`src/rtl/pc_sequencer_if.sv`:
```
// pc_sequencer_if: decode/hazard/CP0 requests into the PC sequencer and its PC/pipeline-register controls.
interface pc_sequencer_if;
  logic [31:0] cur_pc;
  logic        hazard_stall;
  logic        br_taken;
  logic [31:0] br_target;
  logic        jmp_req;
  logic [31:0] jmp_target;
  logic        exc_req;
  logic        eret_req;
  logic [31:0] epc;
  logic        md_start;
  logic        md_is_div;
  logic        d_uses_md;
  logic [31:0] next_pc;
  logic        pc_en;
  logic        fd_en;
  logic        fd_clr;
  logic        de_clr;
  logic        stall;
  logic        md_busy;
  modport master (
    output cur_pc, hazard_stall, br_taken, br_target, jmp_req, jmp_target,
           exc_req, eret_req, epc, md_start, md_is_div, d_uses_md,
    input  next_pc, pc_en, fd_en, fd_clr, de_clr, stall, md_busy
  );
  modport slave (
    input  cur_pc, hazard_stall, br_taken, br_target, jmp_req, jmp_target,
           exc_req, eret_req, epc, md_start, md_is_div, d_uses_md,
    output next_pc, pc_en, fd_en, fd_clr, de_clr, stall, md_busy
  );
endinterface

```
`src/rtl/pc_sequencer.sv`:
```
// pc_sequencer: fetch PC selection, F/D and D/E enables/flushes, and the multiply/divide busy counter.
module pc_sequencer #(
  parameter logic [31:0] RESET_PC    = 32'h0000_3000,
  parameter logic [31:0] EXC_VECTOR  = 32'h0000_4180,
  parameter int          MULT_CYCLES = 5,
  parameter int          DIV_CYCLES  = 10
) (
  input logic           clk,
  input logic           reset,
  pc_sequencer_if.slave bus
);
  localparam logic [0:0] IDLE = 1'b0;
  localparam logic [0:0] BUSY = 1'b1;
  logic [0:0] md_state, md_state_nx;
  logic [3:0] md_cnt, md_cnt_nx, md_load;
  logic       busy, stl, redirect;
  assign md_load = 4'((bus.md_is_div ? DIV_CYCLES : MULT_CYCLES) - 1);
  always_comb begin
    md_state_nx = md_state;
    md_cnt_nx   = md_cnt;
    if (bus.md_start) begin
      md_state_nx = BUSY;
      md_cnt_nx   = md_load;
    end else if (md_state == BUSY) begin
      md_state_nx = md_cnt == 4'd0 ? IDLE : BUSY;
      md_cnt_nx   = md_cnt == 4'd0 ? 4'd0 : md_cnt - 4'd1;
    end
  end
  always_ff @(posedge clk or posedge reset) begin
    if (reset) begin
      md_state <= IDLE;
      md_cnt   <= 4'd0;
    end else begin
      md_state <= md_state_nx;
      md_cnt   <= md_cnt_nx;
    end
  end
  // exception and eret redirect the PC even through a stall
  assign busy     = ~reset & (md_state == BUSY);
  assign stl      = ~reset & (bus.hazard_stall | (bus.d_uses_md & (busy | bus.md_start)));
  assign redirect = bus.exc_req | bus.eret_req;
  assign bus.md_busy = busy;
  assign bus.stall   = stl;
  assign bus.next_pc = reset        ? RESET_PC :
                       bus.exc_req  ? EXC_VECTOR :
                       bus.eret_req ? bus.epc :
                       stl          ? bus.cur_pc :
                       bus.br_taken ? bus.br_target :
                       bus.jmp_req  ? bus.jmp_target :
                                      bus.cur_pc + 32'd4;
  assign bus.pc_en  = reset | ~stl | redirect;
  assign bus.fd_en  = bus.pc_en;
  assign bus.fd_clr = reset | redirect;
  assign bus.de_clr = reset | bus.exc_req | (stl & ~bus.eret_req);
endmodule

```
`src/flat_wrapper.sv`:
```
// flat-port wrapper written by rule: the top's interface ports become plain ports
module pc_sequencer_flat 
#(
  parameter logic [31:0] RESET_PC    = 32'h0000_3000,
  parameter logic [31:0] EXC_VECTOR  = 32'h0000_4180,
  parameter int          MULT_CYCLES = 5,
  parameter int          DIV_CYCLES  = 10
)
  (clk, reset, bus_cur_pc, bus_hazard_stall, bus_br_taken, bus_br_target, bus_jmp_req, bus_jmp_target, bus_exc_req, bus_eret_req, bus_epc, bus_md_start, bus_md_is_div, bus_d_uses_md, bus_next_pc, bus_pc_en, bus_fd_en, bus_fd_clr, bus_de_clr, bus_stall, bus_md_busy);
  pc_sequencer_if bus_i ();
  input logic clk;
  input logic reset;
  input wire logic [$bits(bus_i.cur_pc)-1:0] bus_cur_pc;
  input wire logic [$bits(bus_i.hazard_stall)-1:0] bus_hazard_stall;
  input wire logic [$bits(bus_i.br_taken)-1:0] bus_br_taken;
  input wire logic [$bits(bus_i.br_target)-1:0] bus_br_target;
  input wire logic [$bits(bus_i.jmp_req)-1:0] bus_jmp_req;
  input wire logic [$bits(bus_i.jmp_target)-1:0] bus_jmp_target;
  input wire logic [$bits(bus_i.exc_req)-1:0] bus_exc_req;
  input wire logic [$bits(bus_i.eret_req)-1:0] bus_eret_req;
  input wire logic [$bits(bus_i.epc)-1:0] bus_epc;
  input wire logic [$bits(bus_i.md_start)-1:0] bus_md_start;
  input wire logic [$bits(bus_i.md_is_div)-1:0] bus_md_is_div;
  input wire logic [$bits(bus_i.d_uses_md)-1:0] bus_d_uses_md;
  output wire logic [$bits(bus_i.next_pc)-1:0] bus_next_pc;
  output wire logic [$bits(bus_i.pc_en)-1:0] bus_pc_en;
  output wire logic [$bits(bus_i.fd_en)-1:0] bus_fd_en;
  output wire logic [$bits(bus_i.fd_clr)-1:0] bus_fd_clr;
  output wire logic [$bits(bus_i.de_clr)-1:0] bus_de_clr;
  output wire logic [$bits(bus_i.stall)-1:0] bus_stall;
  output wire logic [$bits(bus_i.md_busy)-1:0] bus_md_busy;
  assign bus_i.cur_pc = bus_cur_pc;
  assign bus_i.hazard_stall = bus_hazard_stall;
  assign bus_i.br_taken = bus_br_taken;
  assign bus_i.br_target = bus_br_target;
  assign bus_i.jmp_req = bus_jmp_req;
  assign bus_i.jmp_target = bus_jmp_target;
  assign bus_i.exc_req = bus_exc_req;
  assign bus_i.eret_req = bus_eret_req;
  assign bus_i.epc = bus_epc;
  assign bus_i.md_start = bus_md_start;
  assign bus_i.md_is_div = bus_md_is_div;
  assign bus_i.d_uses_md = bus_d_uses_md;
  assign bus_next_pc = bus_i.next_pc;
  assign bus_pc_en = bus_i.pc_en;
  assign bus_fd_en = bus_i.fd_en;
  assign bus_fd_clr = bus_i.fd_clr;
  assign bus_de_clr = bus_i.de_clr;
  assign bus_stall = bus_i.stall;
  assign bus_md_busy = bus_i.md_busy;
  pc_sequencer #(.RESET_PC(RESET_PC), .EXC_VECTOR(EXC_VECTOR), .MULT_CYCLES(MULT_CYCLES), .DIV_CYCLES(DIV_CYCLES)) u_core (.clk(clk), .reset(reset), .bus(bus_i));
endmodule
```
`config.mk`:
```
export PLATFORM = ihp-sg13g2
export DESIGN_NAME = pc_sequencer_flat
export DESIGN_NICKNAME = d
export VERILOG_FILES = /design/src/rtl/pc_sequencer_if.sv /design/src/rtl/pc_sequencer.sv /design/src/flat_wrapper.sv
export SDC_FILE = /design/constraint.sdc
export NUM_CORES = 1
export LEC_CHECK = 0
export BUFFER_PORTS_ARGS = -buffer_cell sg13g2_buf_1
export CORE_MARGIN = 22
export CORE_UTILIZATION = 42
export DETAILED_ROUTE_END_ITERATION = 6
export HOLD_SLACK_MARGIN = 0.08
export PLACE_DENSITY_LB_ADDON = 0.1
export SYNTH_ARGS = -nofsm -noshare
export SYNTH_HDL_FRONTEND = slang
export SYNTH_SLANG_ARGS = --single-unit
```
`constraint.sdc`:
```
create_clock -name clk -period 1.7 [get_ports clk]
set_clock_uncertainty 0.2 [all_clocks]
set_input_delay 0.255 -clock clk [delete_from_list [all_inputs] [get_ports clk]]
set_output_delay 0.255 -clock clk [all_outputs]
set_load 0.01 [all_outputs]
```
# Word-level counts from Yosys, hierarchy flattened
# Index checks and enable logic that the tools add are counted.
[totals]
wordCells = 35
reg_bits = 5
input_bits = 138
out_inout_bits = 38
[op_classes]
reduce_logical = 2
muxes = 13
bitwise_logic = 15
add_sub_neg = 3
[op_table]
columns = ["operator", "n"]
rows = [
  ["$mux W32", 6],
  ["$add A32 B3 Y32 const B", 1],
  ["$mux W4", 4],
  ["$or A1 B1 Y1", 8],
  ["$and A1 B1 Y1", 4],
  ["$logic_not A4 Y1", 1],
  ["$sub A4 B1 Y4 const B", 1],
  ["$sub A4 B2 Y4 const B", 1],
  ["$mux W1", 3],
  ["$not A1 Y1", 3],
  ["$reduce_bool A2 Y1", 1],
]

# Longest topological paths before layout
# Gate-level depths: netlist of the first run.
[logic_depth]
word_depth = 10
depth_mapped = 11
depth_no_buf = 7

# Worst setup path before layout of the first run
# No wires, ideal clock.
[synth_path]
path_kind = "input port to output port"
from = "input bus_cur_pc[2]"
to = "output bus_next_pc[31]"
path_stages = 8
path_buffers = 2
t_required_ns = 1.245
arrival_ns = 1.356
setup_slack_ns = -0.111
cell_sequence = "buf_8 and3_2 nand4_1 buf_4 nor4_2 nand4_1 mux2_1 a21o_1"
[synth_between]
elab_chain_cells = 7
[synth_lines]
columns = ["element", "line", "text"]
rows = [
  ["from (decl)", "flat_wrapper.sv:13", "input wire logic [$bits(bus_i.cur_pc)-1:0] bus_cur_pc;"],
  ["$add A32 B3 Y32", "pc_sequencer.sv:50", "bus.cur_pc + 32'd4;"],
  ["$mux W32", "pc_sequencer.sv:49", "bus.jmp_req ? bus.jmp_target :"],
  ["$mux W32", "pc_sequencer.sv:48", "bus.br_taken ? bus.br_target :"],
  ["$mux W32", "pc_sequencer.sv:47", "stl ? bus.cur_pc :"],
  ["$mux W32", "pc_sequencer.sv:46", "bus.eret_req ? bus.epc :"],
  ["$mux W32", "pc_sequencer.sv:45", "bus.exc_req ? EXC_VECTOR :"],
  ["$mux W32", "pc_sequencer.sv:44", "assign bus.next_pc = reset ? RESET_PC :"],
  ["to (decl)", "flat_wrapper.sv:25", "output wire logic [$bits(bus_i.next_pc)-1:0] bus_next_pc;"],
]
# Every way passes these cells.

# Worst setup path after layout of the first run
[layout_path]
from = "input bus_cur_pc[4]"
to = "output bus_next_pc[21]"
# Same word-level chain as after synthesis.

==> flow_metrics.py, run 1 <==
metrics = {
    "outcome": {
        "run_status": "complete, but fails checks",
        "violations": "negative setup slack",
    },
    "worst_setup_path": {
        "crit_slowest_cell": "nor3_2",
        "critPathKind": "in2out",
        "cp_num_buf_inv": 5,
        "cpPeakStageDelay_ps": 160,
        "critical-path-top-delay-family": "buffers and inverters",
        "cp_data_required_time_ps": 1240,
        "startpoint_type": "input port",
        "critical_path.endpoint_type": "output pin",
        "cp_max_fo": 5,
        "path_common_cell": "buf_2",
        "path_cells": "buf_16, and3_2, nand4_1, buf_4, buf_1, nor3_2, buf_2, nand2_2, mux2_1, a21oi_2, buf_2",
        "worstPathArrival_ps": 1460,
    },
    "global_route": {
        "metal3_usage_pct": 15.6,
        "grt_usage_pct": 10.6,
        "grt_pass1_wl_mm": 24.4,
        "top_usage_layer": "Metal2",
        "metal4_usage_pct": 0,
        "grt_max_degree": 9,
        "grtUsagemetal2_pct": 28.6,
        "grt.overflow.total": 0,
        "antenna_found_initial": 0,
        "grt_pass1_vias": 3724,
    },
    "logic_synthesis": {
        "yosys_warnings": 1,
        "avgSynthCellArea_sq_um": 9.93,
        "synth_area_sq_um": 4050,
        "synth_area_leaders": "a21oi_1 10%, o21ai_1 9.4%, nor2_1 8.4%, a221oi_1 7.5%, nand2_1 7.2%",
        "yosysTopAreaCell": "a21oi_1",
        "yosys_register_bits": 5,
        "synthCells": 408,
        "synth_cell_type_count": 30,
        "synth.top_cell.area_share_pct": 10.3,
        "synth_seq_area_share_pct": 6.04,
        "syn_nets": 546,
    },
    "timing": {
        "worst_slack_ps": -211,
        "relSlewSlack_pct": 89.6,
        "hold_viol": 0,
        "finalCritPeriodShare_pct": 112,
        "worst_slew_pin_slew_ps": 260,
        "slew_violations": 0,
        "drv_fanout": 0,
        "tns_ps": -3690,
        "setup_violations": 24,
        "max_freq_mhz": 523,
        "period_minus_slack_ps": 1910,
        "holdWs_ps": 118,
        "rsz0062_at_grt": "true",
    },
    "layout": {
        "final_nets": 813,
        "final_layout_size_suffix_gt1_share_pct": 15.3,
        "syn_to_final_growth_pct": 60.9,
        "num_antenna_cells": 0,
    },
    "floorplanning": {
        "die_h_um": 142,
        "taps": 0,
        "io_pins": 176,
        "initial_core_util_pct": 43.8,
        "die_x_um": 142,
        "core_region_area_sq_um": 9250,
        "std_cell_rows": 25,
        "die_area_sq_um": 20200,
    },
    "power": {
        "powerDensity_nw_per_um2": 124,
        "vdd_drop_max_mv": 2.24,
        "p_leak_nw": 204,
    },
    "hold_path": {
        "min_path_type": "reg2reg",
    },
    "routing": {
        "dr_total_vias": 3965,
        "postRouteAntennaNets": 0,
        "drt_pass1_iterations": 4,
        "viasPerCell": 5.88,
        "drt_iter0_markers": 326,
        "wl_per_cell_um": 25.2,
        "drc": 0,
        "wl_mm": 17.0,
    },
    "clock_network": {
        "cts_tree": "built",
        "cts_max_level": 1,
        "root_buffer": "buf_4",
        "clockBufferDepth": 2,
        "cts_buffers": 3,
        "cts_num_sinks": 5,
        "clkTransAtPathRegs_ps": 30,
        "clock_latency_ps": 160,
    },
    "placement": {
        "portBuffers": 175,
        "gp_congestion": 0.588,
        "dp_slack_ps": -223,
        "hpwl_mm": 14.4,
    },
    "run": {
        "cap_violations": 0,
    },
}
## timing repair
| action | CTS | global route |
|---|---|---|
| hold buffers | 1 | 0 |
| endpoints found under the hold margin | 1 | 0 |
| resized for setup | 51 | 37 |
| endpoints found under the setup margin | 29 | 32 |
| pin swaps | 30 | 22 |
| setup buffers | 8 | 11 |
## synth_stat cells
master,count
nand3b_1,4
a21oi_1,46
a221oi_1,21
inv_1,21
buf_4,1
nor3_2,2
nor4_2,1
buf_1,32
o21ai_1,42
nand3_1,25
dfrbpq_1,5
nand2_1,40
mux2_1,13
nor2b_1,7
and4_1,2
or3_1,10
buf_8,1
nor2_1,47
nor4_1,1
nand2b_1,12
and2_1,4
nor3_1,18
a21o_1,10
buf_2,7
and3_2,1
or4_1,2
xnor2_1,2
nand4_1,9
or2_1,9
a22oi_1,13
## cell families (layout without fill, tap and decap cells)
family | after synthesis | after routing | share of synthesized area (%)
buffers and inverters | 62 | 328 | 11.1
xor gates and xnor gates | 2 | 2 | 0.716
muxes | 13 | 13 | 5.82
AOI/OAI and AO/OA | 132 | 132 | 33.8
DFF | 5 | 5 | 6.04
and+or+nand+nor | 194 | 194 | 42.5
## area by class of cell
class,instances,area [sq um]
clock buffers,3,43.5
clock inverters,1,5.44
fillers,537,2730
inverters,21,116
multi-input cells,341,3440
flip-flops and latches,5,247
repair buffers,303,2670
## placed cells by master (no fill, tap or decap), drive strengths merged
cell         netlist  layout
nand2b            12      12
o21ai             42      42
buf               41     305
nand4              9       9
a21o              10      10
and3               1       1
nand3b             4       4
xnor2              2       2
nor4               2       2
dlygate4sd3        0       1
dfrbpq             5       5
or3               10      10
and2               4       4
mux2              13      13
a221oi            21      21
nor3              20      20
nor2b              7       7
nand2             40      40
or4                2       2
nand3             25      25
a22oi             13      13
inv               21      22
and4               2       2
or2                9       9
nor2              47      47
a21oi             46      46
## metal layers
layer,up-vias,wire length [um]
Metal4,0,820
Metal1,2002,-
Metal2,1808,9080
Metal5,-,0
Metal3,155,7050
## sequential cells by signal, summed over array words and instances, names as in the netlist
register	count
u_core.md_cnt	4
u_core.md_state	1
## through the flow
stage,util (%),cell area (sq um),power (mW),instances
floorplan,-,4080,0.427,408
global placement,64.0,5920,0.630,651
detailed placement,64.0,5920,0.643,651
CTS,67.3,6230,0.773,664
global route,70.5,6520,0.860,674
finish,70.5,6520,0.809,674
## power by group
part	total [mW]	switching (mW)	internal [mW]
combinational	0.517	0.269	0.248
sequential	0.190	0.0103	0.180
clock	0.102	0.0356	0.0660
## worst min-delay path, delay by kind of cell, from the launching register on
family | cells | cell delay [ps]
flops | 1 | 190
compound gates | 1 | 40
simple gates | 1 | 50
## path summary, 6_finish.rpt
kind                            startpoint                to  slack [ps]  cells after the start
setup / recovery             bus_cur_pc[4]   bus_next_pc[21]        -210                     11
hold / removal             u_core.md_state   u_core.md_state         120                      2
setup reg to reg           u_core.md_state  u_core.md_cnt[2]         620                      6
hold reg to reg            u_core.md_state   u_core.md_state         120                      2
max in group asynchronous            reset  u_core.md_cnt[1]         780                      4
min in group asynchronous            reset  u_core.md_cnt[2]         490                      4
(Power assumes the default switching activity.)
==> run 2, diff against run 1 <==
REMOVE_ABC_BUFFERS = 1   (was not set)
SKIP_CTS_REPAIR_TIMING = 1   (was not set)
==> run 2 against run 1 <==
  * The flow still finishes with violations (negative setup slack)
  * Combinational power decreased by 4.3%
  * Via count is 4.5% lower
  * Setup slack worse by 19 ps
  * Power shrank 3.2%
  * Sequential cell count unchanged
  * Die area unchanged
  * Largest power group unchanged
  * Critical endpoint is now bus_next_pc[28]
==> flow_metrics.py, run 2 (synthesis gave the netlist of run 1 again) <==
metrics = {
    "routing": {
        "postRouteAntennaNets": 0,
        "drt_iter0_markers": 245,
        "viasPerCell": 5.71,
        "wl_mm": 17.0,
        "wl_per_cell_um": 25.7,
        "dr_total_vias": 3788,
        "drc": 0,
        "drt_pass1_iterations": 4,
    },
    "layout": {
        "fillers": 544,
        "layout.area.seq_sq_um": 247,
        "final_layout_size_suffix_gt1_share_pct": 14.3,
        "final_util_pct": 67.8,
        "multi_input_comb_area_sq_um": 3420,
        "reg.largest.list": "u_core.md_cnt x4, u_core.md_state x1",
        "largest_register_ffs": 4,
        "final_nets": 802,
        "syn_to_final_growth_pct": 54.8,
        "num_antenna_cells": 0,
        "final_common_cell": "buf_1",
        "final_cell_mix": "218 x buf_1, 58 x buf_2, 45 x nor2_1",
        "largest-register": "u_core.md_cnt",
    },
    "power": {
        "p_clk_share_pct": 12.6,
        "comb_power_share_pct": 63.3,
        "seq_power_share_pct": 24.1,
        "powerDensity_nw_per_um2": 125,
        "intPower_mw": 0.476,
        "vdd_drop_max_mv": 1.83,
        "p_sw_share_pct": 39.1,
        "p_leak_nw": 212,
        "netSwitchingPower_mw": 0.306,
    },
    "outcome": {
        "run_status": "complete, but fails checks",
        "violations": "negative setup slack",
    },
    "placement": {
        "gp_congestion": 0.600,
        "portBuffers": 175,
        "hpwl_mm": 14.5,
        "dp_slack_ps": -302,
    },
    "hold_path": {
        "hold_path_end": "u_core.md_cnt[1]",
        "min-delay-start": "u_core.md_cnt[1]",
        "min_path_type": "reg2reg",
        "min_path_cells": 2,
    },
    "timing": {
        "drv_fanout": 0,
        "holdWs_ps": 126,
        "max_freq_mhz": 518,
        "worst_slew_pin_slew_ps": 180,
        "finalCritPeriodShare_pct": 114,
        "rsz0062_at_grt": "true",
        "slew_violations": 0,
        "worst_slack_ps": -230,
        "relSlewSlack_pct": 92.8,
        "setup_violations": 23,
        "period_minus_slack_ps": 1930,
        "hold_viol": 0,
    },
    "floorplanning": {
        "die_h_um": 142,
        "die_x_um": 142,
        "std_cell_rows": 25,
        "taps": 0,
        "core_region_area_sq_um": 9250,
        "io_pins": 176,
        "initial_core_util_pct": 43.8,
        "die_area_sq_um": 20200,
    },
    "global_route": {
        "grt_max_degree": 9,
        "grt_usage_pct": 10.7,
        "grt.overflow.total": 0,
        "grt_pass1_wl_mm": 24.4,
        "grt_pass1_vias": 3662,
        "antenna_found_initial": 0,
    },
    "worst_setup_path": {
        "reg2reg_to": "u_core.md_cnt[2]",
        "path_common_cell": "buf_2",
        "cpPeakStageDelay_ps": 180,
        "cp_data_required_time_ps": 1240,
        "path_cells": "buf_16, and3_2, nand4_1, buf_4, nor4_2, buf_2, mux2_1, a221oi_1, nor2_1, buf_2",
        "startpoint_type": "input port",
        "crit_slowest_cell": "mux2_1",
        "critPathKind": "in2out",
        "critical_path.endpoint_type": "output pin",
        "cp_max_fo": 5,
        "worstPathArrival_ps": 1480,
        "rr_startpoint": "u_core.md_state",
        "reg2reg_slack_ps": 660,
        "rr_worst_depth": 5,
    },
    "clock_network": {
        "clkTransAtPathRegs_ps": 30,
        "clock_latency_ps": 160,
        "cts_tree": "built",
        "root_buffer": "buf_4",
        "cts_buffers": 3,
        "cts_num_sinks": 5,
        "clockBufferDepth": 2,
        "cts_max_level": 1,
    },
    "run": {
        "cap_violations": 0,
    },
}
## run 2: how the worst max path moves through the flow
stage / slack (ps) / to / from
finish: -230 / bus_next_pc[28] / bus_cur_pc[3]
global placement: -280 / bus_next_pc[31] / bus_cur_pc[2]
global route: -270 / bus_next_pc[28] / bus_cur_pc[3]
detailed placement: -300 / bus_next_pc[31] / bus_cur_pc[4]
CTS: -310 / bus_next_pc[31] / bus_cur_pc[4]
floorplan: -500 / bus_next_pc[14] / bus_md_start
## run 2: power by group through the flow
stage / registers [mW] / clock network (mW) / logic, mW
after CTS: 0.189 / 0.100 / 0.451
after global placement: 0.190 / 0 / 0.437
after detailed placement: 0.191 / 0 / 0.449
after global routing: 0.190 / 0.106 / 0.541
after floorplan: 0.188 / 0 / 0.197
final: 0.189 / 0.0982 / 0.495
## run 2: critical path: cells and delay by family
family / cells / cell delay (ps)
compound gates: 1 / 150
mux: 1 / 180
simple gates: 4 / 470
buf+inv: 4 / 420
## run 2: final cells by class
cell class | count | share of cell area [%]
sequential | 5 | 3.93
timing repair buffer | 292 | 38.8
clock buffer | 3 | 0.694
clock inverter | 1 | 0.0867
inverter | 21 | 1.91
multi-input combinational | 341 | 54.6
## run 2: per-layer routing
layer	routed length, um	vias to the layer above	track usage (%)	part of all wire (%)
Metal3	7740	114	17.3	45
Metal4	628	3	0.586	3.7
Metal5	19	-	0	0.11
Metal2	8660	1696	26.2	51
Metal1	-	1975	-	-
## run 2: per-stage QoR
step | std cells | setup TNS (ps) | area, sq um | total power [mW]
floorplan | 367 | -12070 | 3720 | 0.385
global placement | 653 | -4030 | 5890 | 0.627
detailed placement | 653 | -4560 | 5890 | 0.639
CTS | 657 | -5000 | 5940 | 0.741
global route | 663 | -4590 | 6280 | 0.837
finish | 663 | -3280 | 6280 | 0.783
==> run 3, diff against run 2 <==
==> constraint.sdc (replaced) <==
create_clock -name clk -period 1.7 [get_ports clk]
set_clock_uncertainty 0.2 [all_clocks]
set_input_delay 0.34 -clock clk [delete_from_list [all_inputs] [get_ports clk]]
set_output_delay 0.34 -clock clk [all_outputs]
set_load 0.01 [all_outputs]
==> run 3 against run 2 <==
  * Count of clock-buffer cells in the layout unchanged
  * Critical path type unchanged
  * Sequential share of layout area shrank 0.37 points
  * Core utilization increased by 6.4 points
  * Clock power barely moved
  * Sequential cell count unchanged
  * Via count rose by 6.4%
  * Setup slack worse by 120 ps
  * The run still ends with negative setup slack unresolved
  * Sequential power is essentially flat
  * Non-clock buffer count increased by 35
  * Register-to-register slack got worse by 30 ps
  * Critical path depth is 1 higher
  * First-iteration DRC count rose by 22%
==> flow_metrics.py, run 3 (synthesis gave the netlist of run 1 again) <==
metrics = {
    "outcome": {
        "run_status": "complete, but fails checks",
        "violations": "negative setup slack",
    },
    "worst_setup_path": {
        "reg2reg_slack_ps": 630,
        "reg2reg_to": "u_core.md_cnt[2]",
        "path_cells": "buf_1, and4_1, nand3_1, buf_4, nor4_2, buf_2, buf_1, nand2_1, mux2_1, a21o_1, buf_2",
        "cp_max_fo": 5,
        "rr_startpoint": "u_core.md_state",
        "critical_path.endpoint_type": "output pin",
        "startpoint_type": "input port",
        "cp_num_buf_inv": 5,
        "cpPeakStageDelay_ps": 160,
        "cp_data_required_time_ps": 1160,
        "endpoint": "bus_next_pc[27]",
        "worstPathArrival_ps": 1510,
        "critical_path_depth": 11,
        "critPathKind": "in2out",
        "rr_worst_depth": 5,
        "crit_slowest_cell": "and4_1",
        "crit_path_start": "bus_cur_pc[13]",
        "critical-path-top-delay-family": "buffers and inverters",
    },
    "timing": {
        "drv_fanout": 0,
        "max_freq_mhz": 487,
        "holdWs_ps": 133,
        "hold_viol": 0,
        "worst_slack_ps": -351,
        "slew_violations": 0,
        "relSlewSlack_pct": 92.2,
        "rsz0062_at_grt": "true",
        "finalCritPeriodShare_pct": 121,
        "setup_violations": 32,
        "period_minus_slack_ps": 2050,
        "worst_slew_pin_slew_ps": 195,
    },
    "clock_network": {
        "cts_num_sinks": 5,
        "clockBufferDepth": 2,
        "cts_max_level": 1,
        "clkTransAtPathRegs_ps": 30,
        "root_buffer": "buf_4",
        "clock_latency_ps": 160,
        "cts_buffers": 3,
        "cts_tree": "built",
    },
    "run": {
        "cap_violations": 0,
    },
    "routing": {
        "wl_mm": 17.8,
        "dr_total_vias": 4031,
        "drt_pass1_iterations": 5,
        "drc": 0,
        "postRouteAntennaNets": 0,
        "metal4_length_um": 981,
        "wl_per_cell_um": 25.4,
        "viasPerCell": 5.78,
        "drt_iter0_markers": 300,
        "maxUsedRoutingLayer": "Metal4",
        "drt-metal2-wl_mm": 8.86,
        "wl_metal3_mm": 7.92,
    },
    "layout": {
        "largest-register": "u_core.md_cnt",
        "final_common_cell": "buf_1",
        "reg.largest.list": "u_core.md_cnt x4, u_core.md_state x1",
        "syn_to_final_growth_pct": 69.5,
        "final_layout_size_suffix_gt1_share_pct": 16.8,
        "instances_no_fill": 698,
        "num_antenna_cells": 0,
        "final_cell_mix": "236 x buf_1, 61 x buf_2, 43 x nor2_1",
        "largest_register_ffs": 4,
        "final_nets": 837,
    },
    "placement": {
        "portBuffers": 175,
        "place_inst": 680,
        "hpwl_mm": 15.1,
        "dp_slack_ps": -444,
        "gp_congestion": 0.603,
    },
    "global_route": {
        "grt_usage_pct": 11.1,
        "antenna_found_initial": 0,
        "grt.overflow.total": 0,
        "grt_pass1_wl_mm": 25.5,
        "grt_pass1_vias": 3821,
        "grt_max_degree": 9,
    },
    "floorplanning": {
        "die_area_sq_um": 20200,
        "std_cell_rows": 25,
        "taps": 0,
        "die_h_um": 142,
        "initial_core_util_pct": 43.8,
        "io_pins": 176,
        "die_x_um": 142,
        "core_region_area_sq_um": 9250,
    },
    "hold_path": {
        "min-delay-start": "u_core.md_cnt[1]",
        "min_path_cells": 2,
        "min_path_type": "reg2reg",
    },
    "power": {
        "p_leak_nw": 196,
        "powerDensity_nw_per_um2": 123,
        "vdd_drop_max_mv": 2.74,
        "fin_total_pwr_mw": 0.848,
    },
}
-- run 3: cell types whose count changed in the layout (fill, tap and decap cells not counted), sizes merged --
| cell | change |
|---|---|
| buf | +36 |
| dlygate4sd3 | -1 |
-- run 3: worst min-delay path by stage --
stage / end
6_report: u_core.md_cnt[1]
5_1_grt: u_core.md_cnt[2]
4_1_cts: u_core.md_cnt[1]
3_5_place_dp: u_core.md_cnt[1]
3_3_place_gp: u_core.md_cnt[1]
2_1_floorplan: u_core.md_cnt[1]
-- run 3: tightest hold or removal path, cell delays in order (launching register included) --
cell      delay [ps]
dfrbpq_1         200
nand2_1           40
a21oi_1           50
-- run 3: area by class of cell --
class | instances | area (sq um)
Timing Repair Buffer | 327 | 3010
Multi-Input combinational cell | 341 | 3450
Clock buffer | 3 | 43.5
Inverter | 21 | 120
Clock inverter | 1 | 5.44
Fill cell | 492 | 2380
Sequential cell | 5 | 245
-- run 3: metrics by stage --
stage               setup TNS [ps]  utilization (%)  cell area, sq um
global route                 -9900             74.3              6870
global placement             -9820             67.2              6220
CTS                         -10370             67.8              6280
detailed placement          -10110             67.3              6230
floorplan                   -17820                -              3720
finish                       -7450             74.3              6870
-- run 3: layer usage --
metal   GRT usage, %  up-vias
Metal1             -     2045
Metal2          27.4     1795
Metal3          17.6      191
Metal4         0.703        0
Metal5             0        -
-- run 3: power breakdown --
| group | internal, mW | total, mW | switching, mW |
|---|---|---|---|
| combinational | 0.279 | 0.558 | 0.279 |
| sequential | 0.179 | 0.189 | 0.00981 |
| clock | 0.0660 | 0.101 | 0.0347 |
| total | 0.524 | 0.848 | 0.324 |
